`config.mk`:
```
export PLATFORM = ihp-sg13g2
export DESIGN_NAME = keycand_gen
export DESIGN_NICKNAME = d
export VERILOG_FILES = /design/src/rtl/keycand_gen.sv
export SDC_FILE = /design/constraint.sdc
export NUM_CORES = 1
export LEC_CHECK = 0
export ABC_AREA = 1
export BUFFER_PORTS_ARGS = -buffer_cell sg13g2_buf_4
export CAP_MARGIN = 25
export CELL_PAD_IN_SITES_DETAIL_PLACEMENT = 0
export CELL_PAD_IN_SITES_GLOBAL_PLACEMENT = 2
export CORE_MARGIN = 22
export CORE_UTILIZATION = 29
export CTS_CLUSTER_SIZE = 4
export DETAILED_ROUTE_END_ITERATION = 8
export GPL_ROUTABILITY_DRIVEN = 0
export PLACE_DENSITY = 0.83
export SETUP_SLACK_MARGIN = 0.3
export SLEW_MARGIN = 20
export SYNTH_ARGS = -nofsm -noshare
export SYNTH_HDL_FRONTEND = slang
export SYNTH_SLANG_ARGS = --single-unit
```
`constraint.sdc`:
```
create_clock -name clk -period 2.85 [get_ports clk]
set_clock_uncertainty 0.15 [all_clocks]
set_input_delay 0.4275 -clock clk [delete_from_list [all_inputs] [get_ports clk]]
set_output_delay 0.4275 -clock clk [all_outputs]
set_load 0.1 [all_outputs]
```
`src/rtl/keycand_gen.sv`:
```
// Brute-force key candidate generator: emits {PREFIX, NVAR alphabet chars} keys
// over valid/ready, one per cycle, with stride/offset partitioning of digit 0.
module keycand_gen #(
  parameter int                  KEY_BITS = 128,
  parameter int                  NVAR     = 6,
  parameter logic [KEY_BITS-1:0] PREFIX   = 128'h68756c6b206973207468_000000000000,
  parameter logic [7:0]          CH_LO    = 8'h41,
  parameter logic [7:0]          CH_HI    = 8'h7A,
  parameter bit                  EXTRA_EN = 1'b1,
  parameter logic [7:0]          EXTRA    = 8'h20,
  parameter int                  STRIDE   = 1,
  parameter int                  COUNT_W  = 32
) (
  input  logic                clk,
  input  logic                rst,
  input  logic                start,
  input  logic [7:0]          offset,
  input  logic                abort,
  output logic                key_valid,
  input  logic                key_ready,
  output logic [KEY_BITS-1:0] key,
  output logic                busy,
  output logic                done,
  output logic [COUNT_W-1:0]  key_count
);

  localparam int R   = int'(CH_HI) - int'(CH_LO) + 1 + int'(EXTRA_EN);
  localparam int NCH = R - int'(EXTRA_EN);
  localparam int DW  = 9;

  typedef enum logic [1:0] {IDLE, RUN, DONE} state_t;

  state_t        state;
  logic [DW-1:0] dig     [NVAR];
  logic [DW-1:0] dig_adv [NVAR];
  logic [NVAR-1:0] roll;
  logic [DW:0]   t0;
  logic          last;

  genvar gi;

  // roll[k] means digit k wraps on this advance; a digit increments when all
  // lower digits roll, so the carry chain is a plain AND of the lower bits.
  assign t0         = {1'b0, dig[0]} + (DW+1)'(STRIDE);
  assign roll[0]    = t0 >= (DW+1)'(R);
  assign dig_adv[0] = roll[0] ? DW'(t0 - (DW+1)'(R)) : t0[DW-1:0];
  assign last       = &roll;

  generate
    for (gi = 1; gi < NVAR; gi++) begin : g_adv
      assign roll[gi]    = (dig[gi] == DW'(R-1)) & roll[gi-1];
      assign dig_adv[gi] = roll[gi-1] ? ((dig[gi] == DW'(R-1)) ? '0 : dig[gi] + 1'b1)
                                      : dig[gi];
    end

    for (gi = 0; gi < NVAR; gi++) begin : g_char
      assign key[8*(NVAR-1-gi) +: 8] = (dig[gi] < DW'(NCH)) ? CH_LO + dig[gi][7:0] : EXTRA;
    end

    if (KEY_BITS > 8*NVAR) begin : g_prefix
      assign key[KEY_BITS-1:8*NVAR] = PREFIX[KEY_BITS-1:8*NVAR];
    end
  endgenerate

  always_ff @(posedge clk or posedge rst) begin
    if (rst) begin
      state     <= IDLE;
      key_valid <= 1'b0;
      busy      <= 1'b0;
      done      <= 1'b0;
      key_count <= '0;
      for (int i = 0; i < NVAR; i++) dig[i] <= '0;
    end else if (start) begin
      state     <= RUN;
      key_valid <= 1'b1;
      busy      <= 1'b1;
      done      <= 1'b0;
      key_count <= '0;
      dig[0]    <= DW'(offset);
      for (int i = 1; i < NVAR; i++) dig[i] <= '0;
    end else begin
      case (state)
        RUN: begin
          if (abort) begin
            state     <= IDLE;
            key_valid <= 1'b0;
            busy      <= 1'b0;
          end else if (key_ready) begin
            if (key_count != '1) key_count <= key_count + 1'b1;
            for (int i = 0; i < NVAR; i++) dig[i] <= dig_adv[i];
            if (last) begin
              state     <= DONE;
              key_valid <= 1'b0;
              busy      <= 1'b0;
              done      <= 1'b1;
            end
          end
        end
        default: ;
      endcase
    end
  end

endmodule

```
==> results by stage, run 1 <==
Global routing:
- After global routing the overflow that remains totals 0.
- Entering global routing, the biggest net connects 17 pins.
- The overall global routing resource usage is 5.82%.
- The initial antenna violation count is 0.
- The number of global-route vias before repair is approximately 5300.
- The global-route wire length before repair is about 36000 µm.

Yosys:
- The share of cell area taken by muxes after synthesis is 0%.
- The per-instance average area after synthesis is 12.6 µm².
- Of all cell types, the one taking the most synthesized area is sg13g2_dfrbpq_1.
- The share of the synthesized area in the top cell type is 42.4%.
- The synthesized netlist devotes just over 7% of its cell area to compound gates.
- Sorting the synthesized cells by area gives the leading types as sg13g2_dfrbpq_1 42%, sg13g2_nand2_1 8.3%, sg13g2_nor2_1 7.5%.
- The synthesized instance count is between 800 and 900.
- The synthesized netlist occupies a cell area of slightly above 10000 µm².
- The sequential element share of the synthesized area is around 42%.
- The number of warning messages in the yosys log is 1.
- The area share of and/or/nand/nor cells after synthesis is 31.7%.
- The number of library cell types mapped by synthesis is 26.
- The flop and latch count out of synthesis is slightly below 90.
- By area, the combinational part of the netlist is dominated by simple AND/OR/NAND/NOR gates.
- The post-synthesis xor/xnor area fraction is 4.24%.

STA:
- The worst hold slack is around 0.14 ns.
- The number of max-fanout violations in the final report is 1.
- The highest achievable clock rate is 0.383 GHz.
- The worst pin sits at a relative slew slack of between 80 and 90%.
- Setup violations remaining at the end of the flow were counted as 0.
- Adding up every negative setup slack in the final design gives 0 ns.
- Setup repair after global routing could not meet its margin everywhere.
- For the pin with the worst max-slew slack, the measured transition is roughly 0.34 ns.
- The number of hold-slack violations in the final timing report came to 0.
- The period utilization is just over 90%.
- Counting I/O delays and the setup requirement, the final critical path takes roughly 2.6 ns.
- The final-report max-slew violation count was 0.

Floorplanning:
- The x dimension of the die is between 200 and 250 µm.
- 176 I/O pins were placed.
- The core box area is around 35000 µm².
- The initial core utilization is between 20 and 30%.
- The number of placement rows is a little under 50.
- The number of well taps is 0.
- The floorplan step set the die height to around 230 µm.
- The full die area is between 50000 and 60000 µm².

CTS:
- The maximum level of the CTS H-tree is 4.
- The number of buffers inserted by hold repair at cts is 0.
- After clock tree synthesis, the clock-pin slew on the worst setup and hold paths is ~0.030 ns.
- In this run, CTS created clock tree buffers numbering 17.
- The later-pin clock latency in the skew report is ~0.3 ns.
- Counting along the longest clock path gives a buffer depth of 2.
- TritonCTS built the clock tree.
- The buffer cell driving the clock tree root is sg13g2_buf_8.
- The CTS sink count is 89.

Route:
- The first routing iteration left 157 violations.
- The average vias per placed instance is about 5.
- The detailed-routed wire length on Metal3 is approximately 11000 µm.
- After detailed routing, the average wire length per cell comes to 24.3 µm.
- In the routed design, unresolved DRC markers number 0.
- Wire segments on Metal4 add up to approximately 210 µm in the final route.
- The total number of vias is between 5000 and 6000.
- The number of detailed-route iterations in the first pass is 4.
- The wire length after detailed routing is roughly 24000 µm.
- The detail route stage leaves a number of antenna-violating nets equal to 0.
- The wire length on Metal2 is about 13000 µm.

Final layout:
- The number of diodes added for antenna fixing is 0.
- At the end of the flow, the number of nets in the layout was roughly 1000.
- From synthesis to final layout, the design area changed by 25.7%.
- Of the cells placed in the final design, the portion with a size suffix greater than 1 is between 10% and 20%.

Pwr:
- For this design the total switching power over the nets is roughly 1.0 mW.
- The relative contribution of sequential cells to total power is about 47%.
- The logic gate share of total power is 20.6%.
- The clock network burns 32.7% of the power.
- The cell-internal power is 2.76 mW.
- The leakage power summed over all cells is between 1000 and 1500 nW.
- The maximum resistive drop on vdd is 0.00589 V.
- The power per cell area is 295 nW/µm².
- The net switching fraction of the power is between 20% and 30%.

Critical path:
- The critical setup path kind is flip-flop to flip-flop.
- For the worst setup path, the data required time is 2.88 ns.
- Data arrives at the worst endpoint at around 2.6 ns.
- The highest fanout seen on the critical path is 8.
- The sort of element at the start of the critical path is a flip-flop.
- The worst setup path is captured at a flip-flop.

Place:
- Buffers placed on the I/O ports in this run total 89.
- The post-detailed-placement half-perimeter wirelength is 19400 µm.

Worst hold path:
- The worst hold path belongs to the class flip-flop to flip-flop.

Outcome:
- The final reports fail on max-fanout violations.
- The flow ran to the end, but the final reports show violations.

Flow run:
- The tool flagged a number of max-cap violations equal to 0.
==> area by class of cell <==
class | count | area, µm²
clock buffer | 17 | 749
clock inverter | 7 | 38.1
fill | 2305 | 21900
inverter | 114 | 622
multi-input combinational | 501 | 4560
sequential | 89 | 4370
tie | 86 | 624
timing repair buffer | 166 | 1960
==> critical path, cell delays in order, from the launching register on <==
cell and delay [ns]:
sg13g2_dfrbpq_2 0.19, sg13g2_nand2_2 0.07, sg13g2_nor3_2 0.12, sg13g2_nand4_1 0.16, sg13g2_nor3_2 0.14, sg13g2_nand4_1 0.17
sg13g2_nor3_2 0.13, sg13g2_nand4_1 0.16, sg13g2_nor3_2 0.13, sg13g2_nand4_1 0.16, sg13g2_nor3_2 0.12, sg13g2_nand3_1 0.13
sg13g2_nor3_2 0.12, sg13g2_nand4_1 0.12, sg13g2_buf_2 0.12, sg13g2_nand2_2 0.05, sg13g2_buf_2 0.10, sg13g2_buf_8 0.09
sg13g2_nand2_1 0.05, sg13g2_nand2_1 0.03
==> flip-flops by register name, summed over array words and instances, names as in the netlist <==
| signal | count |
|---|---|
| state | 2 |
| done | 1 |
| dig | 54 |
| key_count | 32 |
==> kinds of logic (layout without fill, tap and decap cells) <==
logic type / count (synthesis) / in the layout
simple gates: 392 / 392
buf+inv: 224 / 304
flops: 89 / 89
compound gates: 79 / 79
xor+xnor: 30 / 30
other cells: 2 / 86
==> placed cells by master, fill, tap and decap left out, types with 5 or more instances in the layout <==
cell             instances
sg13g2_a22oi_1           7
sg13g2_buf_1            60
sg13g2_nand3_1          55
sg13g2_buf_16           16
sg13g2_inv_1           120
sg13g2_nor3_2           11
sg13g2_a21oi_1          28
sg13g2_nor3_1           53
sg13g2_buf_2            10
sg13g2_nor2b_1          15
sg13g2_nand3b_1          9
sg13g2_nor2_2            5
sg13g2_dfrbpq_1         85
sg13g2_o21ai_1          43
sg13g2_nand4_1           9
sg13g2_nand2_1          95
sg13g2_nor2_1          101
sg13g2_tiehi            35
sg13g2_nand2b_1          8
sg13g2_nand2_2          24
sg13g2_xnor2_1          26
sg13g2_buf_4            92
sg13g2_tielo            51
sg13g2_buf_8             5
==> cell usage after synthesis <==
library cell,count
sg13g2_and2_1,3
sg13g2_nand3_1,55
sg13g2_buf_4,1
sg13g2_nor3_1,58
sg13g2_nor2b_1,15
sg13g2_o21ai_1,43
sg13g2_nand2b_1,8
sg13g2_buf_8,3
sg13g2_tielo,1
sg13g2_nand2_1,117
sg13g2_nor4_1,4
sg13g2_tiehi,1
sg13g2_buf_2,2
sg13g2_a21o_1,1
sg13g2_nand2_2,2
sg13g2_a21oi_1,28
sg13g2_a22oi_1,7
sg13g2_dfrbpq_1,89
sg13g2_nand3b_1,9
sg13g2_xor2_1,4
sg13g2_nor3_2,6
sg13g2_buf_1,104
sg13g2_inv_1,114
sg13g2_nor2_1,106
sg13g2_nand4_1,9
sg13g2_xnor2_1,26
==> through the flow <==
step                cells  setup slack (ns)  utilization, %  power, mW  instance area, µm²
floorplan             900            -0.258               -       2.44               10900
global placement      934             0.219            33.8       2.56               11800
detailed placement    934            0.0786            33.8       2.56               11800
CTS                   967             0.299            36.3       3.82               12600
global route          980          -0.00779            37.1       3.94               12900
finish                980             0.237            37.1       3.81               12900
==> worst paths after layout <==
check                           depth (start not counted)  slack [ns]       endpoint         start
worst min register to register                          1        0.14        dig[35]       dig[35]
max in group asynchronous                               4        1.59        dig[19]           rst
worst max register to register                         19        0.24  key_count[13]  key_count[0]
worst min-delay path                                    1        0.14        dig[35]       dig[35]
min in group asynchronous                               2        0.44  key_count[11]           rst
worst max-delay path                                   19        0.24  key_count[13]  key_count[0]
==> power groups by stage <==
stage	combinational, mW	clock (mW)	sequential (mW)
3_3_place_gp	0.770	0	1.79
4_1_cts	0.774	1.27	1.78
2_1_floorplan	0.634	0	1.81
3_5_place_dp	0.770	0	1.79
6_report	0.785	1.24	1.78
5_1_grt	0.832	1.32	1.78
==> metal layers <==
metal / share of wire, % / track usage (%) / vias up
Metal1: - / - / 2810
Metal4: 0.88 / 0 / 0
Metal5: 0 / 0 / -
Metal2: 55 / 13.9 / 2169
Metal3: 44 / 9.79 / 46
==> what timing repair did <==
action / CTS / global route
setup buffers: 9 / 13
resized for setup: 10 / 39
endpoints found under the setup margin: 36 / 49
pin swaps: 1 / 11
No activity file was read; power rests on OpenSTA's default activity.
==> run 2, diff against run 1 <==
--- a/config.mk
+++ b/config.mk
@@ -16,6 +16,7 @@
 export DETAILED_ROUTE_END_ITERATION = 8
 export GPL_ROUTABILITY_DRIVEN = 0
 export PLACE_DENSITY = 0.83
+export REMOVE_ABC_BUFFERS = 1
 export SETUP_SLACK_MARGIN = 0.3
 export SLEW_MARGIN = 20
 export SYNTH_ARGS = -nofsm -noshare
==> results by stage, run 2 (synthesis results as in run 1) <==
Global routing:
- The overall global routing resource usage is 5.87% (was 5.82%).
- The number of global-route vias before repair is 5387 (was 5304).
- The global-route wire length before repair is 36400 µm (was 36100 µm).
- The initial antenna violation count is 0 (unchanged).
- The pin count of the biggest net entering global routing came to 17 (unchanged).
- The remaining global-route overflow is 0 (unchanged).

Critical path:
- The slowest library cell on the worst path was sg13g2_dfrbpq_2 (unchanged).
- The endpoint type of the worst setup path is a flip-flop (unchanged).
- The required arrival time at the worst endpoint is 2.88 ns (about the same).
- The worst path arrival time is 2.82 ns (was 2.64 ns).
- The critical setup path kind is flip-flop to flip-flop (unchanged).
- The critical register-to-register path startpoint is key_count[1] (was key_count[0]).
- The cell repeated most along the worst path was sg13g2_buf_1 (was sg13g2_nor3_2).
- The biggest cell delay along the critical path was 0.19 ns (about the same).
- The highest fanout seen on the critical path is 2 (was 8).
- The launching element of the worst setup path is key_count[1] (was key_count[0]).
- The sort of element at the start of the critical path is a flip-flop (unchanged).

Route:
- The average vias per placed instance is 5.17 (was 5.13).
- The wire length on Metal2 came to 12900 µm (was 13100 µm).
- The wire length after detailed routing is 24100 µm (was 23900 µm).
- The routed wire length per instance came to 23.8 µm (was 24.3 µm).
- The Metal4 routed wirelength is 267 µm (was 210 µm).
- The total number of vias is 5241 (was 5025).
- The number of detailed-route iterations in the first pass is 4 (unchanged).
- The post-route antenna net violation count is 0 (unchanged).
- The number of remaining DRC errors is 0 (unchanged).
- The detailed-routed wire length on Metal3 is 10900 µm (was 10600 µm).
- The first-iteration detailed-routing DRC count is 210 (was 157).

Worst hold path:
- The startpoint of the most critical hold path is dig[44] (was dig[35]).
- The path class of the lowest-slack min-delay path is flip-flop to flip-flop (unchanged).

Final layout:
- Commonest cells after routing, fill and taps aside: 120 x sg13g2_inv_1, 112 x sg13g2_nand2_1, 99 x sg13g2_nor2_1 (was 120 x sg13g2_inv_1, 101 x sg13g2_nor2_1, 95 x sg13g2_nand2_1).
- The number of flip-flops in the largest register is 54 (unchanged).
- The register with the highest flop count is dig (unchanged).
- The most common cell after layout, fill and taps aside was sg13g2_inv_1 (unchanged).
- The core occupancy in the finished layout is 37.8% (was 37.1%).
- The number of diodes added for antenna fixing is 0 (unchanged).
- Largest registers ranked by flip-flop count: dig: 54 flops, key_count: 32 flops, state: 2 flops (unchanged).
- The area growth from synthesis to layout is 28.1% (was 25.7%).
- The fraction of final layout cells sized beyond drive strength 1 is 15.4% (was 17.1%).
- The final-stage net count is 1021 (was 988).

Place:
- The post-detailed-placement half-perimeter wirelength is 18900 µm (was 19400 µm).
- The count of port buffers added during placement was 89 (unchanged).

Pwr:
- The power per cell area is 292 nW/µm² (was 295 nW/µm²).
- The leakage power summed over all cells came to 1410 nW (was 1420 nW).
- The maximum resistive drop on vdd is 0.00544 V (was 0.00589 V).
- The total power is 3.84 mW (was 3.81 mW).

Floorplanning:
- The x dimension of the die is 232 µm (unchanged).
- The full die area came to 53900 µm² (unchanged).
- The number of well taps is 0 (unchanged).
- The number of top-level pins was 176 (unchanged).
- The number of placement rows is 49 (unchanged).
- The vertical die dimension is 232 µm (unchanged).
- The core box area is 34900 µm² (unchanged).
- The initial core utilization came to 29.5% (unchanged).

STA:
- The number of max-fanout violations in the final report was 1 (unchanged).
- The highest achievable clock rate is 0.358 GHz (was 0.383 GHz).
- The period utilization came to 97.9% (was 91.7%).
- The remaining max-slew budget at the tightest pin came to 86.0% (was 86.4%).
- The number of hold-slack violations in the final timing report was 0 (unchanged).
- The clock period minus worst slack was 2.79 ns (was 2.61 ns).
- The final setup violation count is 0 (unchanged).
- Unrepaired setup endpoints after global routing: yes (unchanged).
- The final-report max-slew violation count is 0 (unchanged).
- The worst hold slack is 0.142 ns (was 0.144 ns).
- The final sum of negative setup slack is 0 ns (unchanged).
- The worst-margin pin slew is 0.351 ns (was 0.340 ns).

Flow run:
- The number of max-cap violations is 0 (unchanged).

Outcome:
- Failing checks: max-fanout violations (unchanged).
- Run status: complete, but fails checks (unchanged).

CTS:
- The CTS buffer count came to 17 (unchanged).
- The CTS tree is done (unchanged).
- The buffer cell driving the clock tree root is sg13g2_buf_8 (unchanged).
- The number of buffers on the longest clock path was 2 (unchanged).
- The number of buffers inserted by hold repair at cts is 0 (unchanged).
- The CTS sink count is 89 (unchanged).
- The clock transition time at the flip-flop clock pins of the worst setup and hold paths was 0.03 ns (about the same).
- The later-pin clock latency in the skew report is 0.30 ns (about the same).
- The maximum level of the CTS H-tree is 4 (unchanged).
-- run 2: changes by cell type in the layout (fill, tap and decap cells not counted), moves of 4 or more --
cell            previous run  this run
sg13g2_nand2_2            24         7
sg13g2_nand2_1            95       112
sg13g2_buf_8               5        11
sg13g2_buf_1              60        89
sg13g2_buf_4              92        88
-- run 2: layout make-up --
cell class              instances  area [µm²]
repair buffers                199        2270
fillers                      2300       21700
multi-input cells             501        4500
tie cells                      86         624
flip-flops and latches         89        4370
clock buffers                  17         749
clock inverters                 7        38.1
inverters                     114         622
-- run 2: metrics by stage --
stage | setup slack, ns | area (µm²) | instances
after floorplan | -1.13 | 10000 | 790
after global placement | 0.151 | 11700 | 934
after detailed placement | 0.0300 | 11700 | 934
after CTS | 0.263 | 12900 | 1004
after global routing | -0.0720 | 13200 | 1013
final | 0.0602 | 13200 | 1013
-- run 2: final timing paths --
kind | slack (ns) | endpoint | cells after the start
min in group asynchronous | 0.32 | dig[3] | 2
max reg2reg | 0.06 | key_count[2] | 36
min | 0.14 | dig[44] | 1
max in group asynchronous | 1.51 | key_count[4] | 5
max | 0.06 | key_count[2] | 36
min reg2reg | 0.14 | dig[44] | 1
-- run 2: repair_timing --
item / 4_1_cts / 5_1_grt
hold endpoints to repair: 0 / 0
setup buffers: 46 / 9
pin swaps: 24 / 13
resized for setup: 25 / 28
endpoints found under the setup margin: 33 / 45
-- run 2: power by group --
| group | internal (mW) | switching [mW] |
|---|---|---|
| logic | 0.176 | 0.628 |
| clock network | 0.848 | 0.406 |
| registers | 1.75 | 0.0264 |
| total | 2.78 | 1.06 |
-- run 2: metal layers --
metal	up-vias	global-route usage [%]	share of wire [%]
Metal3	61	9.86	45
Metal4	0	0	1.1
Metal1	2876	-	-
Metal5	-	0	0
Metal2	2304	14.1	54
-- run 2: worst max-delay path: cells and delay by family (launching register included) --
family | cells | cell delay [ns]
buffers and inverters | 31 | 2.00
DFF | 1 | 0.19
and+or+nand+nor | 5 | 0.32
